===== src/rtl/rs_bank_aged_pkg.sv =====
`default_nettype none
// ============================================================================
// Module      : rs_bank_aged_pkg
// Description : Shared types and constants for the banked, age-ordered
//               reservation station: uop record, FU enumeration, class-to-FU
//               mapping, ROB age helper and occupancy counter width.
// Revision    : 1.0 - initial release
// ============================================================================
package rs_bank_aged_pkg;

  localparam int PHYS_W            = 6;
  localparam int ROB_W             = 5;
  localparam int FU_NUM            = 3;
  localparam int RS_ENTRIES_PER_FU = 4;
  localparam int RS_OCC_W          = $clog2(RS_ENTRIES_PER_FU + 1);

  typedef enum logic [1:0] {
    FU_ALU = 2'd0,
    FU_MUL = 2'd1,
    FU_LSU = 2'd2
  } fu_e;

  typedef enum logic [1:0] {
    UC_ALU   = 2'd0,
    UC_MUL   = 2'd1,
    UC_LOAD  = 2'd2,
    UC_STORE = 2'd3
  } uop_class_e;

  typedef struct packed {
    uop_class_e        uop_class;
    logic [ROB_W-1:0]  rob_idx;
    logic [PHYS_W-1:0] pd;
    logic [PHYS_W-1:0] prs1;
    logic [PHYS_W-1:0] prs2;
    logic              uses_rs1;
    logic              uses_rs2;
    logic              rdy1;
    logic              rdy2;
    logic [7:0]        tag;
  } rs_uop_t;

  function automatic fu_e uop_to_fu(input uop_class_e uc);
    case (uc)
      UC_ALU:  return FU_ALU;
      UC_MUL:  return FU_MUL;
      default: return FU_LSU;
    endcase
  endfunction

  // Distance from the ROB head; unsigned wrap gives the modulo for free.
  function automatic logic [ROB_W-1:0] rob_age(input logic [ROB_W-1:0] idx,
                                               input logic [ROB_W-1:0] head);
    return idx - head;
  endfunction

endpackage
`default_nettype wire


===== src/rtl/rs_bank_aged_if.sv =====
`default_nettype none
// ============================================================================
// Module      : rs_bank_aged_if
// Description : Dispatch / wakeup / issue / recovery bundle of the reservation
//               station. master = dispatcher+FU side, slave = the RS.
//   disp_*     : dispatch request, ready and uop
//   wb_*       : WB_PORTS CDB wakeup ports
//   issue_*    : per-FU issue handshake and selected uop
//   flush/recover, rob_head_idx : squash control and age base
//   fu_occ, busy : per-bank occupancy, any-bank-full
// Revision    : 1.0 - initial release
// ============================================================================
interface rs_bank_aged_if #(
  parameter int ENTRIES_PER_FU = rs_bank_aged_pkg::RS_ENTRIES_PER_FU,
  parameter int WB_PORTS       = 2
);
  import rs_bank_aged_pkg::*;

  localparam int OCC_W = $clog2(ENTRIES_PER_FU + 1);

  logic                               disp_valid;
  logic                               disp_ready;
  rs_uop_t                            disp_uop;
  logic [WB_PORTS-1:0]                wb_valid;
  logic [WB_PORTS-1:0][PHYS_W-1:0]    wb_pd;
  logic [FU_NUM-1:0]                  issue_valid;
  logic [FU_NUM-1:0]                  issue_ready;
  rs_uop_t [FU_NUM-1:0]               issue_uop;
  logic                               flush_valid;
  logic                               recover_valid;
  logic [ROB_W-1:0]                   recover_rob_idx;
  logic [ROB_W-1:0]                   rob_head_idx;
  logic [FU_NUM-1:0][OCC_W-1:0]       fu_occ;
  logic                               busy;

  modport master (
    output disp_valid, disp_uop, wb_valid, wb_pd, issue_ready,
           flush_valid, recover_valid, recover_rob_idx, rob_head_idx,
    input  disp_ready, issue_valid, issue_uop, fu_occ, busy
  );

  modport slave (
    input  disp_valid, disp_uop, wb_valid, wb_pd, issue_ready,
           flush_valid, recover_valid, recover_rob_idx, rob_head_idx,
    output disp_ready, issue_valid, issue_uop, fu_occ, busy
  );

endinterface
`default_nettype wire


===== src/rtl/rs_bank_aged_age_select.sv =====
`default_nettype none
// ============================================================================
// Module      : rs_bank_aged_age_select
// Description : Age matrix of one RS bank plus oldest-ready picker.
//               age_q[i][j]=1 means slot i is older than slot j.
//   clk, rst_n : clock, synchronous active-low reset
//   flush      : clears the matrix
//   alloc, alloc_idx : slot written by dispatch this cycle
//   stay       : slots that remain valid across this edge
//   ready      : per-slot ready (valid and operands available)
//   sel, sel_any : one-hot oldest ready slot
// Revision    : 1.0 - initial release
// ============================================================================
module rs_bank_aged_age_select #(
  parameter int ENTRIES = 4,
  parameter int IDX_W   = $clog2(ENTRIES)
) (
  input  logic               clk,
  input  logic               rst_n,
  input  logic               flush,
  input  logic               alloc,
  input  logic [IDX_W-1:0]   alloc_idx,
  input  logic [ENTRIES-1:0] stay,
  input  logic [ENTRIES-1:0] ready,
  output logic [ENTRIES-1:0] sel,
  output logic               sel_any
);

  logic [ENTRIES-1:0][ENTRIES-1:0] age_q;

  always_ff @(posedge clk) begin
    if (!rst_n || flush) begin
      age_q <= '0;
    end else if (alloc) begin
      // New entry is younger than everyone surviving; its own row is cleared.
      // The j==alloc_idx case resolves to 0 either way since that slot is free.
      for (int j = 0; j < ENTRIES; j++) begin
        age_q[alloc_idx][j] <= 1'b0;
        age_q[j][alloc_idx] <= stay[j];
      end
    end
  end

  always_comb begin
    sel = '0;
    for (int i = 0; i < ENTRIES; i++) begin
      logic blocked;
      blocked = 1'b0;
      for (int j = 0; j < ENTRIES; j++) begin
        if (ready[j] && age_q[j][i]) blocked = 1'b1;
      end
      sel[i] = ready[i] && !blocked;
    end
  end

  assign sel_any = |sel;

endmodule
`default_nettype wire


===== src/rtl/rs_bank_aged.sv =====
`default_nettype none
// ============================================================================
// Module      : rs_bank_aged
// Description : Banked reservation station, one bank per FU, ENTRIES_PER_FU
//               slots per bank. Each bank issues its oldest ready uop; CDB
//               wakeup on WB_PORTS ports; recovery squashes younger entries.
//   clk, rst_n : clock, synchronous active-low reset
//   bus        : rs_bank_aged_if slave (dispatch, wakeup, issue, recovery,
//                occupancy)
// Optional    : RS_WAKEUP_BYPASS_EN - select also counts this cycle's CDB
//               matches, so a uop may issue in its wakeup cycle.
// Revision    : 1.0 - initial release
// ============================================================================
module rs_bank_aged
  import rs_bank_aged_pkg::*;
#(
  parameter int ENTRIES_PER_FU = RS_ENTRIES_PER_FU,
  parameter int WB_PORTS       = 2
) (
  input  logic         clk,
  input  logic         rst_n,
  rs_bank_aged_if.slave bus
);

  localparam int E     = ENTRIES_PER_FU;
  localparam int IDX_W = $clog2(E);
  localparam int OCC_W = $clog2(E + 1);

  function automatic logic wb_hit(input logic [WB_PORTS-1:0]             v,
                                  input logic [WB_PORTS-1:0][PHYS_W-1:0] pd,
                                  input logic [PHYS_W-1:0]               prs);
    logic hit;
    hit = 1'b0;
    for (int p = 0; p < WB_PORTS; p++) begin
      if (v[p] && (pd[p] == prs)) hit = 1'b1;
    end
    return hit;
  endfunction

  logic [1:0]        disp_fu;
  logic [FU_NUM-1:0] bank_free;
  logic [FU_NUM-1:0] bank_full;
  logic              disp_ok;
  rs_uop_t           disp_entry;

  assign disp_fu = uop_to_fu(bus.disp_uop.uop_class);
  assign disp_ok = bank_free[disp_fu] && !bus.flush_valid && !bus.recover_valid;
  assign bus.disp_ready = disp_ok;
  assign bus.busy       = |bank_full;

  // The dispatching uop sees the same-cycle CDB, so it never misses a wakeup.
  always_comb begin
    disp_entry      = bus.disp_uop;
    disp_entry.rdy1 = bus.disp_uop.rdy1 | wb_hit(bus.wb_valid, bus.wb_pd, bus.disp_uop.prs1);
    disp_entry.rdy2 = bus.disp_uop.rdy2 | wb_hit(bus.wb_valid, bus.wb_pd, bus.disp_uop.prs2);
  end

  for (genvar f = 0; f < FU_NUM; f++) begin : g_bank
    logic [E-1:0]      valid_q;
    rs_uop_t [E-1:0]   ent_q;
    rs_uop_t [E-1:0]   view;
    logic [E-1:0]      hit1, hit2, ready, squash, clr, stay, sel, alloc_vec;
    logic [IDX_W-1:0]  free_idx;
    logic              sel_any, alloc, issue_go, fire;
    rs_uop_t           sel_uop;

    always_comb begin
      view   = ent_q;
      hit1   = '0;
      hit2   = '0;
      ready  = '0;
      squash = '0;
      for (int i = 0; i < E; i++) begin
        hit1[i] = wb_hit(bus.wb_valid, bus.wb_pd, ent_q[i].prs1);
        hit2[i] = wb_hit(bus.wb_valid, bus.wb_pd, ent_q[i].prs2);
`ifdef RS_WAKEUP_BYPASS_EN
        view[i].rdy1 = ent_q[i].rdy1 | hit1[i];
        view[i].rdy2 = ent_q[i].rdy2 | hit2[i];
`endif
        ready[i] = valid_q[i] && (!view[i].uses_rs1 || view[i].rdy1)
                              && (!view[i].uses_rs2 || view[i].rdy2);
        squash[i] = bus.recover_valid && valid_q[i] &&
                    (rob_age(ent_q[i].rob_idx, bus.rob_head_idx) >
                     rob_age(bus.recover_rob_idx, bus.rob_head_idx));
      end
    end

    // Lowest-index slot free at the edge; slots freed this cycle wait a cycle.
    always_comb begin
      free_idx = '0;
      for (int i = E - 1; i >= 0; i--) begin
        if (!valid_q[i]) free_idx = IDX_W'(i);
      end
    end

    assign bank_free[f] = ~&valid_q;
    assign bank_full[f] = &valid_q;

    rs_bank_aged_age_select #(.ENTRIES(E), .IDX_W(IDX_W)) u_age (
      .clk       (clk),
      .rst_n     (rst_n),
      .flush     (bus.flush_valid),
      .alloc     (alloc),
      .alloc_idx (free_idx),
      .stay      (stay),
      .ready     (ready),
      .sel       (sel),
      .sel_any   (sel_any)
    );

    always_comb begin
      sel_uop = '0;
      for (int i = 0; i < E; i++) begin
        if (sel[i]) sel_uop = view[i];
      end
    end

    // A selected entry being squashed (or any flush) must not reach the FU.
    assign issue_go  = sel_any && !(|(sel & squash)) && !bus.flush_valid;
    assign fire      = issue_go && bus.issue_ready[f];
    assign clr       = (fire ? sel : '0) | squash;
    assign stay      = valid_q & ~clr;
    assign alloc     = bus.disp_valid && disp_ok && (disp_fu == 2'(f));
    assign alloc_vec = alloc ? (E'(1) << free_idx) : '0;

    assign bus.issue_valid[f] = issue_go;
    assign bus.issue_uop[f]   = issue_go ? sel_uop : '0;
    assign bus.fu_occ[f]      = OCC_W'($countones(valid_q));

    always_ff @(posedge clk) begin
      if (!rst_n || bus.flush_valid) begin
        valid_q <= '0;
      end else begin
        valid_q <= stay | alloc_vec;
      end
    end

    // Payload needs no reset; valid_q gates every use of it.
    always_ff @(posedge clk) begin
      for (int i = 0; i < E; i++) begin
        if (alloc && (free_idx == IDX_W'(i))) begin
          ent_q[i] <= disp_entry;
        end else begin
          if (hit1[i]) ent_q[i].rdy1 <= 1'b1;
          if (hit2[i]) ent_q[i].rdy2 <= 1'b1;
        end
      end
    end
  end

endmodule
`default_nettype wire

===== src/flat_wrapper.sv =====
// flat-port wrapper written by rule: the top's interface ports become plain ports
module rs_bank_aged_flat import rs_bank_aged_pkg::*;
#(
  parameter int ENTRIES_PER_FU = RS_ENTRIES_PER_FU,
  parameter int WB_PORTS       = 2
)
  (clk, rst_n, bus_disp_valid, bus_disp_uop, bus_wb_valid, bus_wb_pd, bus_issue_ready, bus_flush_valid, bus_recover_valid, bus_recover_rob_idx, bus_rob_head_idx, bus_disp_ready, bus_issue_valid, bus_issue_uop, bus_fu_occ, bus_busy);
  rs_bank_aged_if #(.ENTRIES_PER_FU(ENTRIES_PER_FU), .WB_PORTS(WB_PORTS)) bus_i ();
  input  logic clk;
  input  logic rst_n;
  input wire logic [$bits(bus_i.disp_valid)-1:0] bus_disp_valid;
  input wire logic [$bits(bus_i.disp_uop)-1:0] bus_disp_uop;
  input wire logic [$bits(bus_i.wb_valid)-1:0] bus_wb_valid;
  input wire logic [$bits(bus_i.wb_pd)-1:0] bus_wb_pd;
  input wire logic [$bits(bus_i.issue_ready)-1:0] bus_issue_ready;
  input wire logic [$bits(bus_i.flush_valid)-1:0] bus_flush_valid;
  input wire logic [$bits(bus_i.recover_valid)-1:0] bus_recover_valid;
  input wire logic [$bits(bus_i.recover_rob_idx)-1:0] bus_recover_rob_idx;
  input wire logic [$bits(bus_i.rob_head_idx)-1:0] bus_rob_head_idx;
  output wire logic [$bits(bus_i.disp_ready)-1:0] bus_disp_ready;
  output wire logic [$bits(bus_i.issue_valid)-1:0] bus_issue_valid;
  output wire logic [$bits(bus_i.issue_uop)-1:0] bus_issue_uop;
  output wire logic [$bits(bus_i.fu_occ)-1:0] bus_fu_occ;
  output wire logic [$bits(bus_i.busy)-1:0] bus_busy;
  assign bus_i.disp_valid = bus_disp_valid;
  assign bus_i.disp_uop = bus_disp_uop;
  assign bus_i.wb_valid = bus_wb_valid;
  assign bus_i.wb_pd = bus_wb_pd;
  assign bus_i.issue_ready = bus_issue_ready;
  assign bus_i.flush_valid = bus_flush_valid;
  assign bus_i.recover_valid = bus_recover_valid;
  assign bus_i.recover_rob_idx = bus_recover_rob_idx;
  assign bus_i.rob_head_idx = bus_rob_head_idx;
  assign bus_disp_ready = bus_i.disp_ready;
  assign bus_issue_valid = bus_i.issue_valid;
  assign bus_issue_uop = bus_i.issue_uop;
  assign bus_fu_occ = bus_i.fu_occ;
  assign bus_busy = bus_i.busy;
  rs_bank_aged #(.ENTRIES_PER_FU(ENTRIES_PER_FU), .WB_PORTS(WB_PORTS)) u_core (.clk(clk), .rst_n(rst_n), .bus(bus_i));
endmodule

===== config.mk =====
export PLATFORM = ihp-sg13g2
export DESIGN_NAME = rs_bank_aged_flat
export DESIGN_NICKNAME = d
export VERILOG_FILES = /design/src/rtl/rs_bank_aged_pkg.sv /design/src/rtl/rs_bank_aged_if.sv /design/src/rtl/rs_bank_aged_age_select.sv /design/src/rtl/rs_bank_aged.sv /design/src/flat_wrapper.sv
export SDC_FILE = /design/constraint.sdc
export NUM_CORES = 1
export LEC_CHECK = 0
export BUFFER_PORTS_ARGS = -buffer_cell sg13g2_buf_2
export CELL_PAD_IN_SITES_DETAIL_PLACEMENT = 1
export CELL_PAD_IN_SITES_GLOBAL_PLACEMENT = 2
export CORE_MARGIN = 18
export CORE_UTILIZATION = 35
export DETAILED_ROUTE_END_ITERATION = 10
export PLACE_DENSITY_LB_ADDON = 0.05
export SETUP_SLACK_MARGIN = 0.5
export SLEW_MARGIN = 20
export SYNTH_ARGS = -nofsm -noshare
export SYNTH_HDL_FRONTEND = slang
export SYNTH_SLANG_ARGS = --single-unit
export TNS_END_PERCENT = 10

===== constraint.sdc =====
create_clock -name clk -period 4.85 [get_ports clk]
set_input_delay 0.2425 -clock clk [delete_from_list [all_inputs] [get_ports clk]]
set_output_delay 0.2425 -clock clk [all_outputs]
set_load 0.01 [all_outputs]

Word-level counts from Yosys, hierarchy flattened
Cells that the tools add are included.
{"block": "totals", "register_bits": 504, "out_inout_bits": 125, "wordCells": 797, "inputBits": 69}
{"block": "op_classes", "muxes": 214, "n_bitwise": 41, "n_addsub": 22, "reduce_logical": 299, "n_shift": 3, "n_eq_ne": 64, "magnitude_cmp": 19}
{"operator": "$mux 37", "n": 15}
{"operator": "$eq 6x6->1", "n": 52}
{"operator": "$and 16x16->16", "n": 12}
{"operator": "$not 16->16", "n": 12}
{"operator": "$logic_and 1x1->1", "n": 190}
{"operator": "$mux 1", "n": 131}
{"operator": "$demux 4 s2", "n": 12}
{"operator": "$sub 5x5->5", "n": 13}
{"operator": "$gt 5x5->1", "n": 12}
{"operator": "$mux 2", "n": 27}
{"operator": "$bwmux 4", "n": 12}
{"operator": "$reduce_bool 2->1", "n": 24}
{"operator": "$logic_not 1->1", "n": 45}
{"operator": "$mux 4", "n": 9}
{"operator": "$logic_or 1x1->1", "n": 25}
{"operator": "$and 4x4->4", "n": 6}
{"operator": "$or 4x4->4", "n": 6}
{"operator": "$reduce_or 4->1", "n": 6}
{"operator": "$eq 2x2->1 const B", "n": 7}
{"operator": "$add 1x1->2", "n": 6}
{"operator": "$lt 2x3->1 const B", "n": 4}
{"operator": "$not 4->4", "n": 3}
{"operator": "$reduce_and 4->1", "n": 3}
{"operator": "$shl 1x2->4 const A", "n": 3}
{"operator": "other kinds (10)", "n": 27}

Logic depth before layout (Yosys ltp)
Gate-level depths: netlist of run 1.
{"block": "logic_depth", "depth_word": 28, "ltp_mapped": 19, "depth_no_buf": 11}

By module
Synthesis of run 1 repeated with hierarchy kept, for this count alone.
{"block": "unflattened", "hier_cells": 3639, "area_unflattened_um2": 59977.0}
{"module": "rs_bank_aged", "n_inst": 1, "area_each_um2": 55149.7, "seq_area_each_um2": 22338.9, "cells_each": 3342}
{"module": "rs_bank_aged_age_select", "n_inst": 3, "area_each_um2": 1609.1, "seq_area_each_um2": 783.8, "cells_each": 99}

Worst setup path after synthesis of run 1
No wires, ideal clock.
{"block": "synth_path", "path_type": "input -> output", "from": "input port bus_rob_head_idx[0]", "to": "output port bus_issue_valid[0]", "setup_slack_ns": 2.681, "path_buffers": 7, "t_arrival_ns": 1.926, "t_required_ns": 4.608, "stages": 17, "path_cell_list": "buf_8 buf_16 nor2b_2 buf_8 a22oi_1 nand4_1 o21ai_1 xnor2_1 nor3_1 or4_1 nor4_2 nand2_2 buf_4 buf_8 buf_4 inv_1 buf_1"}
{"block": "synth_between", "elab_chain_cells": 8, "word_cells_on_any_way": 18, "classes_between": "add/sub (5); order compare (4); bitwise (1); reduce/logical (8)"}
{"element": "start: declaration", "line": "flat_wrapper.sv:19", "source": "input wire logic [$bits(bus_i.rob_head_idx)-1:0] bus_rob_head_idx;"}
{"element": "$sub 5x5->5", "line": "rs_bank_aged_pkg.sv:54", "source": "return idx - head;"}
{"element": "$gt 5x5->1", "line": "rs_bank_aged.sv:83", "source": "(rob_age(ent_q[i].rob_idx, bus.rob_head_idx) >"}
{"element": "$logic_and 1x1->1", "line": "rs_bank_aged.sv:82", "source": "squash[i] = bus.recover_valid && valid_q[i] &&"}
{"element": "$and 4x4->4 (*)", "line": "rs_bank_aged.sv:119", "source": "assign issue_go = sel_any && !(|(sel & squash)) && !bus.flush_valid;"}
{"element": "$reduce_or 4->1 (*)", "line": "rs_bank_aged.sv:119"}
{"element": "$logic_not 1->1 (*)", "line": "rs_bank_aged.sv:119"}
{"element": "$logic_and 1x1->1 (*) (2 in series)", "line": "rs_bank_aged.sv:119"}
{"element": "end: declaration", "line": "flat_wrapper.sv:21", "source": "output wire logic [$bits(bus_i.issue_valid)-1:0] bus_issue_valid;"}
Mark *: on every way between the ends. The rest lies on a longest branch, timed or not.

Worst setup path after layout of run 1
{"block": "layout_path", "from": "register u_core.g_bank[1].ent_q[120] (netlist bit)", "to": "output port bus_issue_uop[48]"}
{"block": "layout_between", "elab_chain_cells": 13, "word_cells_on_any_way": 30, "classes_between": "mux (9); bitwise (1); reduce/logical (20)"}
{"element": "start: declaration", "line": "rs_bank_aged.sv:60", "source": "rs_uop_t [E-1:0] ent_q;"}
{"element": "start signal: indexed assignment", "line": "rs_bank_aged.sv:142", "source": "ent_q[i] <= disp_entry;"}
{"element": "$logic_or 1x1->1 (*)", "line": "rs_bank_aged.sv:80", "source": "ready[i] = valid_q[i] && (!view[i].uses_rs1 || view[i].rdy1)"}
{"element": "$logic_and 1x1->1 (*)", "line": "rs_bank_aged.sv:80"}
{"element": "$logic_and 1x1->1 (*)", "line": "rs_bank_aged.sv:81", "source": "&& (!view[i].uses_rs2 || view[i].rdy2);"}
{"element": "$logic_and 1x1->1", "line": "rs_bank_aged_age_select.sv:50", "source": "if (ready[j] && age_q[j][i]) blocked = 1'b1;"}
{"element": "$mux 1", "line": "rs_bank_aged_age_select.sv:50"}
{"element": "$logic_not 1->1", "line": "rs_bank_aged_age_select.sv:52", "source": "sel[i] = ready[i] && !blocked;"}
{"element": "$logic_and 1x1->1", "line": "rs_bank_aged_age_select.sv:52"}
{"element": "$and 4x4->4", "line": "rs_bank_aged.sv:119"}
{"element": "$reduce_or 4->1", "line": "rs_bank_aged.sv:119"}
{"element": "$logic_not 1->1", "line": "rs_bank_aged.sv:119"}
{"element": "$logic_and 1x1->1 (2 in series)", "line": "rs_bank_aged.sv:119"}
{"element": "$mux 37 (*)", "line": "rs_bank_aged.sv:127", "source": "assign bus.issue_uop[f] = issue_go ? sel_uop : '0;"}
{"element": "end: declaration", "line": "flat_wrapper.sv:22", "source": "output wire logic [$bits(bus_i.issue_uop)-1:0] bus_issue_uop;"}
Marks and branches as above.

==> reports/results.ini, run 1 <==
[clock_tree]
cts_hold_buf = 0
cts_tree = built
clock-root-buffer = buf_16
htree_levels = 4
clock_latency_ps = 340
cts.sinks = 504
clk_pin_slew_ps = 30
cts_buffer_depth = 3
cts_buffers = 80
cts_resized = 0
postCtsSetupBuffers = 0

[die]
io_pins = 194
design.die.area_mm2 = 0.198
die_h_um = 445
fp-row-count = 108
n_tap_cell = 0
start_util_pct = 35.1
core_area_mm2 = 0.167
die_w_um = 445

[placed_design]
place.gp.congestion = 0.494
place_inst = 4157
dp_hpwl_um = 134000
portBuffers = 193

[critical_path]
crit_fanout = 8
crit_path_top_delay_cell = nand3_1
cp-start-kind = flop
slowest_delay_ps = 520
arrival_ps = 3510
r2r_slack_ps = 1560
ff2ff_path_depth = 13
reg2reg_to = u_core.g_bank[0].ent_q[90]
critical_path_class = flop to primary output
critPathBufInv = 4
critPathCapture = bus_issue_uop[48]
required_ps = 4610
end_kind = primary output
worstPathCellList = nand2b_1 -> nand3_1 -> nor2_1 -> nand3_1 -> nand4_1 -> nand2b_1 -> a221oi_1 -> and4_1 -> nand3_1 -> buf_1 -> buf_1 -> buf_1 -> a21oi_1 -> buf_2
r2r-start = u_core.g_bank[0].valid_q[2]
path_delay_family = simple AND/OR/NAND/NOR gates
cp.depth = 14
startpoint = u_core.g_bank[1].ent_q[120]

[route]
ant_nets = 0
totalWireLength_um = 168000
drc_errors = 0
dr_total_vias = 26900
firstDrtPassIters = 5
viasPerCell = 6.36
drt_iter0_drc = 1288
wl_per_cell_um = 39.5

[pwr]
power_w = 0.0109
vdd_drop_max_mv = 4.83
clkPwrFrac_pct = 34.4
swShare_pct = 19.3
internal_power_w = 0.00883
pwr_density_cell_mw_per_mm2 = 167
pwr-share-comb_pct = 8.9
p_sw_w = 0.00211
p_leak_nw = 6300
seq_power_share_pct = 56.6

[status]
status = complete, but fails checks
violations = fanout limit

[global_route]
grt_overflow = 0
grt_pass1_vias = 28900
gr-usage-all-layers_pct = 10.8
grt_max_degree = 17
antenna_found_initial = 1
grt_pass1_wl_um = 242000

[sta]
hold_viol = 0
timing.setup.tns_ps = 0
skew_ps = 16.7
layout_worst_path_cycle_share_pct = 77.3
fmax_ghz = 0.267
max_slew_margin_pct = 66.1
final-setup-viol-count = 0
maxSlewViolCount = 0
fin_crit_ps = 3750
rsz0062_at_grt = false
worst_pin_slew_ps = 850
drv_fanout = 1

[cells_and_area]
final-instance-count-excl-fill = 4238
drive_gt1_share_pct = 7.01
nNetsFinal = 4308
final_util_pct = 39.3
syn_to_final_growth_pct = 11.8
antenna_cells = 0

[worst_hold_path]
hp-class = input pin to flop

[logic_synthesis]
netlist_top_cells_count = dfrbpq_1, buf_1, mux2_1
yosysMostFrequentCell = dfrbpq_1
ys_top_cells_by_area = dfrbpq_1, mux2_1, buf_1
ys_ff_latch = 504
syn_area_per_cell_um2 = 16.0
synth_cell_types = 40
ys_warn_count = 1
ys_seq_area_share_pct = 42.1
synth_top_area_share_pct = 42.1
synthesis.area_mm2 = 0.0587
synth-main-ff-cell = dfrbpq_1
synth_top_area_cell = dfrbpq_1
netlist_instances = 3664

[run]
drv_cap = 0

## registers in the layout, indices dropped and copies added (netlist names)
| register | flops |
|---|---|
| u_core.g_bank.valid_q | 12 |
| u_core.g_bank.u_age.age_q | 48 |
| u_core.g_bank.ent_q | 444 |
## per-stage QoR
step                hold WS (ps)  worst slack (ps)  area, µm²
finish                       112              1100      65600
detailed placement           266              1230      61900
floorplan                    254              2680      62300
global route                45.1               697      65600
CTS                         44.6               952      65600
global placement             265              1300      61900
## kinds of logic after synthesis
group	count (synthesis)	share of synthesized area [%]
mux	392	12.4
simple gates	1061	15.6
compound gates	713	12.0
flops	504	42.1
buf+inv	617	8.59
other cells	1	0.0124
xor+xnor	376	9.31
## worst reg2reg max path, stage delays in order (launching register included)
cell      delay (ps)
dfrbpq_1         240
inv_1            200
nor3_1            90
buf_1            160
mux2_1           150
mux2_1           110
nor2b_1           80
and2_1           200
nor2b_1          250
nand2b_1         280
nor2_1           510
buf_1            350
buf_1            290
mux2_1           220
## worst min-delay path by stage
stage	start	end	slack, ps	depth (start not counted)
finish	bus_disp_uop[32]	u_core.g_bank[0].ent_q[143]	110	3
global route	bus_disp_uop[23]	u_core.g_bank[1].ent_q[97]	50	2
CTS	bus_disp_uop[31]	u_core.g_bank[0].ent_q[142]	40	3
detailed placement	u_core.g_bank[0].ent_q[147]	u_core.g_bank[0].ent_q[147]	270	1
global placement	u_core.g_bank[0].ent_q[36]	u_core.g_bank[0].ent_q[36]	260	1
floorplan	u_core.g_bank[0].u_age.age_q[15]	u_core.g_bank[0].u_age.age_q[15]	250	2
## cells in the final DEF, fill, tap and decap left out
master and count:
nor2b_1 46, a21oi_2 1, buf_2 200, or3_1 11, nor4_1 82, inv_2 2, and2_1 39, xnor2_1 204
a221oi_1 35, nand2_2 2, nor2_1 241, inv_1 69, tiehi 504, nand4_1 84, or2_1 18, mux4_1 7
nor2_2 4, buf_1 336, or4_1 6, and3_1 17, nor3_1 37, nand3_1 45, nand3b_1 7, dfrbpq_1 504
and4_1 11, buf_16 81, o21ai_1 187, nand2_1 327, nand2b_1 77, a21o_1 30, mux2_1 385, a21oi_1 315
nor4_2 2, nor2b_2 3, nand2b_2 1, a22oi_1 145, nor3_2 1, xor2_1 172
## metal layers
layer | track usage [%] | vias up | wire length, µm
Metal3 | 18.4 | 528 | 78200
Metal5 | 0 | - | 4
Metal1 | - | 13500 | -
Metal4 | 0.315 | 2 | 4230
Metal2 | 25.1 | 12900 | 85100
## power groups by stage
stage / Sequential [W] / Combinational, W / Clock (W)
after floorplan: 0.00609 / 0.000829 / 0
after global placement: 0.00624 / 0.000940 / 0
after detailed placement: 0.00625 / 0.000965 / 0
after CTS: 0.00620 / 0.000971 / 0.00381
after global routing: 0.00623 / 0.00108 / 0.00397
final: 0.00620 / 0.000978 / 0.00377
## final cells by class
| type | count | area (µm²) |
|---|---|---|
| clock buffers | 81 | 3670 |
| tie cells | 504 | 3660 |
| multi-input cells | 2542 | 28900 |
| fillers | 11600 | 101000 |
| flip-flops and latches | 504 | 24700 |
| inverters | 71 | 390 |
| repair buffers | 536 | 4250 |
No activity file was read; power rests on OpenSTA's default activity.
==> run 2, diff against run 1 <==
--- a/config.mk
+++ b/config.mk
@@ -5,6 +5,7 @@
 export SDC_FILE = /design/constraint.sdc
 export NUM_CORES = 1
 export LEC_CHECK = 0
+export ABC_AREA = 1
 export BUFFER_PORTS_ARGS = -buffer_cell sg13g2_buf_2
 export CELL_PAD_IN_SITES_DETAIL_PLACEMENT = 1
 export CELL_PAD_IN_SITES_GLOBAL_PLACEMENT = 2
==> constraint.sdc (replaced) <==
create_clock -name clk -period 3.85 [get_ports clk]
set_input_delay 0.1925 -clock clk [delete_from_list [all_inputs] [get_ports clk]]
set_output_delay 0.1925 -clock clk [all_outputs]
set_load 0.01 [all_outputs]
==> run 2 against run 1 <==
Compared with the run above: the flow still finishes with violations (fanout limit); synthesized cell count increased by 9.3%; critical path depth up 3; cell count grew 12%; clock-buffer cell count stayed put; largest cell class unchanged; worst setup slack lost 380 ps; global-route usage is 0.79 points higher; critical path type unchanged.
==> reports/results.ini, run 2 <==
[status]
status = complete, but fails checks
violations = fanout limit

[clock_tree]
htree_levels = 4  ; unchanged
cts_buffer_depth = 3  ; unchanged
clk_pin_slew_ps = 20  ; about the same
clock_latency_ps = 340  ; about the same
cts_tree = built
clock-root-buffer = buf_16
cts_buffers = 80  ; unchanged
cts.sinks = 504  ; unchanged

[placed_design]
place_inst = 4652  ; +12%
dp_hpwl_um = 138000  ; +2.3%
dpl_cell_area_mm2 = 0.0601  ; -2.9%
portBuffers = 193  ; unchanged
place.gp.congestion = 0.503  ; +1.8%

[logic_synthesis]
ys_ff_latch = 504  ; unchanged
synth-main-ff-cell = dfrbpq_1
netlist_instances = 4006  ; +9.3%
ys_seq_area_share_pct = 44.4  ; +2.3 points
synth_cell_types = 34  ; -15%
synth_top_area_cell = dfrbpq_1
ys_warn_count = 1  ; unchanged
ys_top_cells_by_area = dfrbpq_1, nand2_1, a21oi_1
syn_area_per_cell_um2 = 13.9  ; -13%
synthesis.area_mm2 = 0.0556  ; -5.2%
yosysMostFrequentCell = nand2_1
synth_top_area_share_pct = 44.4  ; +2.3 points
netlist_top_cells_count = nand2_1, dfrbpq_1, a21oi_1

[critical_path]
ff2ff_path_depth = 15  ; +2
end_kind = primary output
r2r_slack_ps = 1040  ; -520 ps
arrival_ps = 2940  ; -570 ps
cp-start-kind = flop
r2r-start = u_core.g_bank[1].valid_q[3]
critical_path_class = flop to primary output
reg2reg_to = u_core.g_bank[0].ent_q[123]
crit_fanout = 8  ; unchanged
required_ps = 3660  ; -950 ps

[cells_and_area]
design_area_mm2 = 0.0640  ; -2.4%
final_common_cell = nand2_1
final_cell_mix = nand2_1, dfrbpq_1, tiehi, a21oi_1, nor2_1
nNetsFinal = 4821  ; +12%
final-instance-count-excl-fill = 4751  ; +12%
max_flop_register = u_core.g_bank.ent_q
top_regs = u_core.g_bank.ent_q (444), u_core.g_bank.u_age.age_q (48), u_core.g_bank.valid_q (12)
syn_to_final_growth_pct = 15.1
drive_gt1_share_pct = 6.80  ; -0.21 points
antenna_cells = 0  ; unchanged
largest_reg_flops = 444  ; unchanged

[pwr]
p_sw_w = 0.00274  ; +30%
vdd_drop_max_mv = 14.1  ; +190%
p_leak_nw = 5730  ; -9.1%
swShare_pct = 20.0  ; +0.72 points
seq_power_share_pct = 56.6  ; about the same
internal_power_w = 0.0109  ; +24%
clkPwrFrac_pct = 34.9  ; +0.5 points
pwr-share-comb_pct = 8.5  ; -0.4 points
power_w = 0.0137  ; +25%
pwr_density_cell_mw_per_mm2 = 214  ; +28%

[sta]
fmax_ghz = 0.320
skew_ps = 14.6  ; -2.18 ps
worst_pin_slew_ps = 813  ; -37.2 ps
holdWs_ps = 67.2  ; -45.3 ps
hold_viol = 0  ; unchanged
fin_crit_ps = 3130
maxSlewViolCount = 0  ; unchanged
drv_fanout = 1  ; unchanged
layout_worst_path_cycle_share_pct = 81.3
final-setup-viol-count = 0  ; unchanged
timing.setup.tns_ps = 0  ; unchanged
rsz0062_at_grt = true
max_slew_margin_pct = 67.6  ; +1.5 points

[die]
io_pins = 194  ; unchanged
design.die.area_mm2 = 0.189  ; -4.8%
die_h_um = 435  ; -2.4%
die_w_um = 435  ; -2.4%
core_area_mm2 = 0.158  ; -5.4%
start_util_pct = 35.2  ; +0.070 points
n_tap_cell = 0  ; unchanged
fp-row-count = 105  ; -2.8%

[route]
totalWireLength_um = 172000  ; +2.4%
firstDrtPassIters = 6  ; +1
dr_total_vias = 28800  ; +7.0%
ant_nets = 0  ; unchanged
viasPerCell = 6.07  ; -4.5%
wl_per_cell_um = 36.1  ; -8.7%
drc_errors = 0  ; unchanged
drt_iter0_drc = 1519  ; +18%

[global_route]
antenna_found_initial = 0  ; -1
grt_overflow = 0  ; unchanged
grt_pass1_wl_um = 246000  ; +1.9%
gr-usage-all-layers_pct = 11.6  ; +0.79 points
grt_pass1_vias = 30300  ; +4.8%
grt_max_degree = 17  ; unchanged

[worst_hold_path]
whs_path_depth = 3  ; unchanged
hold_path_end = u_core.g_bank[2].ent_q[135]
hold_start = bus_disp_uop[24]
hp-class = input pin to flop

[run]
drv_cap = 0  ; unchanged

## run 2: per-stage QoR
step / utilization [%] / setup WS [ps]
after global placement: 38.1 / 667
final: 40.5 / 722
after global routing: 40.5 / 427
after CTS: 40.5 / 566
after detailed placement: 38.1 / 581
after floorplan: - / 2030
## run 2: metal layers
layer,routed length [µm],track usage [%],part of all wire (%),vias to the layer above
Metal5,31,0.00179,0.018,-
Metal4,4140,0.221,2.4,7
Metal3,87000,21.3,51,501
Metal2,80400,25.1,47,13600
Metal1,-,-,-,14700
## run 2: logic make-up after synthesis
logic type | Yosys count | synth area share, %
flip-flops | 504 | 44.4
AO/OA/AOI/OAI | 1111 | 19.9
XOR/XNOR | 207 | 5.40
other | 1 | 0.0131
buffers and inverters | 768 | 10.0
AND/OR/NAND/NOR | 1415 | 20.2
## run 2: area by class of cell
| type | count | area, µm² |
|---|---|---|
| fill | 11400 | 93900 |
| inverter | 324 | 1780 |
| tie | 504 | 3660 |
| timing repair buffer | 605 | 4870 |
| clock buffer | 81 | 3670 |
| multi-input combinational | 2733 | 25300 |
| sequential | 504 | 24700 |
## run 2: worst max-delay path by stage
| stage | start | end | slack [ps] |
|---|---|---|---|
| after global routing | u_core.g_bank[1].valid_q[2] | bus_issue_uop[57] | 430 |
| after floorplan | bus_rob_head_idx[0] | bus_issue_uop[100] | 2030 |
| after detailed placement | bus_rob_head_idx[1] | bus_issue_uop[14] | 580 |
| final | u_core.g_bank[2].valid_q[3] | bus_issue_uop[93] | 720 |
| after CTS | u_core.g_bank[2].valid_q[3] | bus_issue_uop[93] | 570 |
| after global placement | bus_rob_head_idx[1] | bus_issue_uop[13] | 670 |
## run 2: power groups by stage
| stage | sequential [W] | combinational (W) | clock [W] |
|---|---|---|---|
| floorplan | 0.00761 | 0.000896 | 0 |
| global placement | 0.00779 | 0.00113 | 0 |
| detailed placement | 0.00779 | 0.00114 | 0 |
| CTS | 0.00774 | 0.00116 | 0.00483 |
| global route | 0.00777 | 0.00132 | 0.00503 |
| finish | 0.00773 | 0.00117 | 0.00477 |
## run 2: critical path, stage by stage, from the launching register on
cell and delay, ps:
dfrbpq_1 260, inv_1 130, a21oi_1 90, inv_1 40, a21oi_1 150, inv_1 80
nor3_1 130, nand2_1 130, inv_4 40, buf_1 220, buf_1 230, buf_2 190
buf_2 160, buf_1 210, buf_1 190, a21oi_1 60, a221oi_1 160, buf_2 120
## run 2: repair_timing
| item | CTS | global route |
|---|---|---|
| cloned | 0 | 0 |
| setup buffers | 0 | 8 |
| pin swaps | 0 | 3 |
| hold endpoints to repair | 11 | 0 |
| hold buffers | 10 | 0 |
| setup endpoints to repair | 6 | 45 |
| gates resized for setup | 1 | 7 |
==> run 3, diff against run 2 <==
--- a/config.mk
+++ b/config.mk
@@ -5,7 +5,7 @@
 export SDC_FILE = /design/constraint.sdc
 export NUM_CORES = 1
 export LEC_CHECK = 0
-export ABC_AREA = 1
+export ABC_AREA = 0
 export BUFFER_PORTS_ARGS = -buffer_cell sg13g2_buf_2
 export CELL_PAD_IN_SITES_DETAIL_PLACEMENT = 1
 export CELL_PAD_IN_SITES_GLOBAL_PLACEMENT = 2
==> constraint.sdc (replaced) <==
create_clock -name clk -period 3 [get_ports clk]
set_input_delay 0.15 -clock clk [delete_from_list [all_inputs] [get_ports clk]]
set_output_delay 0.15 -clock clk [all_outputs]
set_load 0.01 [all_outputs]
==> run 3 against run 2 <==
Compared with the run above: non-clock buffer count rose by 128; clock-buffer cell count did not move; wire length rose by 1.7%; hold slack got worse by 12 ps; cell area rose by 7.6%; global-route usage fell by 0.42 points; the flow still finishes with violations (fanout limit); first-iteration DRC count fell by 7.6%; critical path depth rose by 7; critical path type is now flop to flop.
==> reports/results.ini, run 3 (synthesized netlist as in run 1, its figures left out) <==
[critical_path]
critical_path_class = flop to flop
ff2ff_path_depth = 24  ; +9
crit_fanout = 4  ; -4
arrival_ps = 2900  ; -40 ps
end_kind = flop
r2r-start = u_core.g_bank[1].ent_q[141]
required_ps = 3220  ; -440 ps
cp-start-kind = flop
startpoint = u_core.g_bank[1].ent_q[141]
r2r_slack_ps = 320  ; -720 ps
reg2reg_to = u_core.g_bank[1].valid_q[3]

[sta]
final-setup-viol-count = 0  ; unchanged
fin_ws_ps = 317  ; -405 ps
max_slew_margin_pct = 68.1  ; +0.53 points
maxSlewViolCount = 0  ; unchanged
drv_fanout = 1  ; unchanged
worst_pin_slew_ps = 799  ; -13.3 ps
layout_worst_path_cycle_share_pct = 89.4
hold_viol = 0  ; unchanged
fin_crit_ps = 2680
skew_ps = 18.9  ; +4.32 ps
rsz0062_at_grt = true
fmax_ghz = 0.373

[route]
ant_nets = 0  ; unchanged
dr_total_vias = 27700  ; -3.8%
drt_iter0_drc = 1404  ; -7.6%
route.metal3.wl_um = 80900  ; -6.9%
wirelength_metal2_um = 89300  ; +11%
routed-wl-metal4_um = 4240  ; +2.5%
viasPerCell = 6.25  ; +3.0%
totalWireLength_um = 174000  ; +1.7%
wl_per_cell_um = 39.3  ; +8.9%
firstDrtPassIters = 5  ; -1
drc_errors = 0  ; unchanged

[cells_and_area]
top_regs = u_core.g_bank.ent_q (444), u_core.g_bank.u_age.age_q (48), u_core.g_bank.valid_q (12)
max_flop_register = u_core.g_bank.ent_q
final_common_cell = tiehi
nNetsFinal = 4505  ; -6.6%
syn_to_final_growth_pct = 17.5
n_fill_cell = 11600  ; +1.5%
final_cell_mix = tiehi, dfrbpq_1, mux2_1, buf_1, nand2_1
largest_reg_flops = 444  ; unchanged
antenna_cells = 0  ; unchanged
final-instance-count-excl-fill = 4435  ; -6.7%
drive_gt1_share_pct = 13.6  ; +6.8 points
multi_input_area_mm2 = 0.0295  ; +16%
final_util_pct = 41.3  ; +0.74 points
seq_area_mm2 = 0.0247  ; +0.23%

[clock_tree]
cts_buffer_depth = 3  ; unchanged
clock_latency_ps = 340  ; about the same
clk_pin_slew_ps = 30  ; about the same
cts.sinks = 504  ; unchanged
cts_buffers = 80  ; unchanged
cts_tree = built
clock-root-buffer = buf_16
htree_levels = 4  ; unchanged

[global_route]
grt_pass1_vias = 29800  ; -1.8%
gr-usage-all-layers_pct = 11.2  ; -0.42 points
grt_overflow = 0  ; unchanged
grt_pass1_wl_um = 249000  ; +1.0%
antenna_found_initial = 1  ; +1
grt_max_degree = 17  ; unchanged

[placed_design]
dp_hpwl_um = 138000  ; about the same
place.gp.congestion = 0.507  ; +0.72%
pre_cts_ws_ps = -56.9  ; -638 ps
place_inst = 4212  ; -9.5%
portBuffers = 193  ; unchanged

[worst_hold_path]
hold_start = bus_disp_uop[31]
whs_path_depth = 3  ; unchanged
hp-class = input pin to flop
hold_path_end = u_core.g_bank[0].ent_q[142]

[die]
fp-row-count = 108  ; +2.9%
start_util_pct = 35.1  ; -0.070 points
io_pins = 194  ; unchanged
die_w_um = 445  ; +2.5%
core_area_mm2 = 0.167  ; +5.7%
design.die.area_mm2 = 0.198  ; +5.0%
n_tap_cell = 0  ; unchanged
die_h_um = 445  ; +2.5%

[status]
status = complete, but fails checks
violations = fanout limit

[pwr]
vdd_drop_max_mv = 10.4  ; -26%
pwr_density_cell_mw_per_mm2 = 260  ; +22%
p_leak_nw = 6110  ; +6.8%

[run]
drv_cap = 0  ; unchanged

## run 3: cell count changes in the layout (fill, tap and decap cells not counted), sizes merged, moves of 50 or more
cell / change
nand2: -322
a21oi: -178
xnor2: +82
nor4: +50
nor2: -148
nand3: -52
o21ai: -153
inv: -253
mux2: +385
a221oi: -96
xor2: +87
buf: +122
## run 3: worst max-delay path, cell delays in order, from the launching register on
cell,delay (ps)
dfrbpq_2,210
nand2b_2,150
mux2_1,150
a21oi_1,130
a221oi_1,120
or4_1,230
a221oi_1,170
o21ai_1,150
buf_1,100
buf_1,70
buf_1,70
buf_1,60
buf_1,60
buf_1,60
buf_1,60
buf_1,60
buf_1,60
buf_1,70
buf_1,60
buf_1,70
buf_1,80
buf_1,70
buf_1,80
a21oi_2,140
o21ai_1,100
## run 3: area by class of cell
cell class / count / area share [%]
Multi-Input combinational cell: 2542 / 42.8
Sequential cell: 504 / 35.9
Timing Repair Buffer: 733 / 10.1
Clock buffer: 81 / 5.33
Tie cell: 504 / 5.31
Inverter: 71 / 0.632
## run 3: layer usage
metal   track usage [%]  share of wire, %
Metal2             26.0                51
Metal3             19.0                46
Metal4            0.353               2.4
Metal5                0             0.016
## run 3: where the power goes
group	switching, W	total (W)	internal (W)
clock network	0.00221	0.00614	0.00393
logic	0.000972	0.00174	0.000771
registers	0.000354	0.0100	0.00969
## run 3: stage by stage
stage,power [W],hold slack (ps),cell area [µm²],TNS [ps]
floorplan,0.0112,246,62300,0
global placement,0.0116,264,62500,0
detailed placement,0.0117,266,62500,-381
CTS,0.0179,2.68,68400,0
global route,0.0185,2.79,68900,0
finish,0.0179,55.5,68900,0
## run 3: timing repair
item	CTS	global route
pin swaps	75	39
setup buffers	109	17
hold buffers	16	0
endpoints found under the hold margin	44	0
setup endpoints to repair	346	329
resized for setup	255	52
## run 3: worst max path at each step
stage / to / slack [ps] / cells after the start
floorplan: bus_issue_valid[0] / 1020 / 17
global placement: bus_issue_uop[21] / 30 / 12
detailed placement: bus_issue_uop[13] / -60 / 12
CTS: bus_issue_uop[83] / 410 / 14
global route: u_core.g_bank[1].valid_q[3] / 150 / 24
finish: u_core.g_bank[1].valid_q[3] / 320 / 24
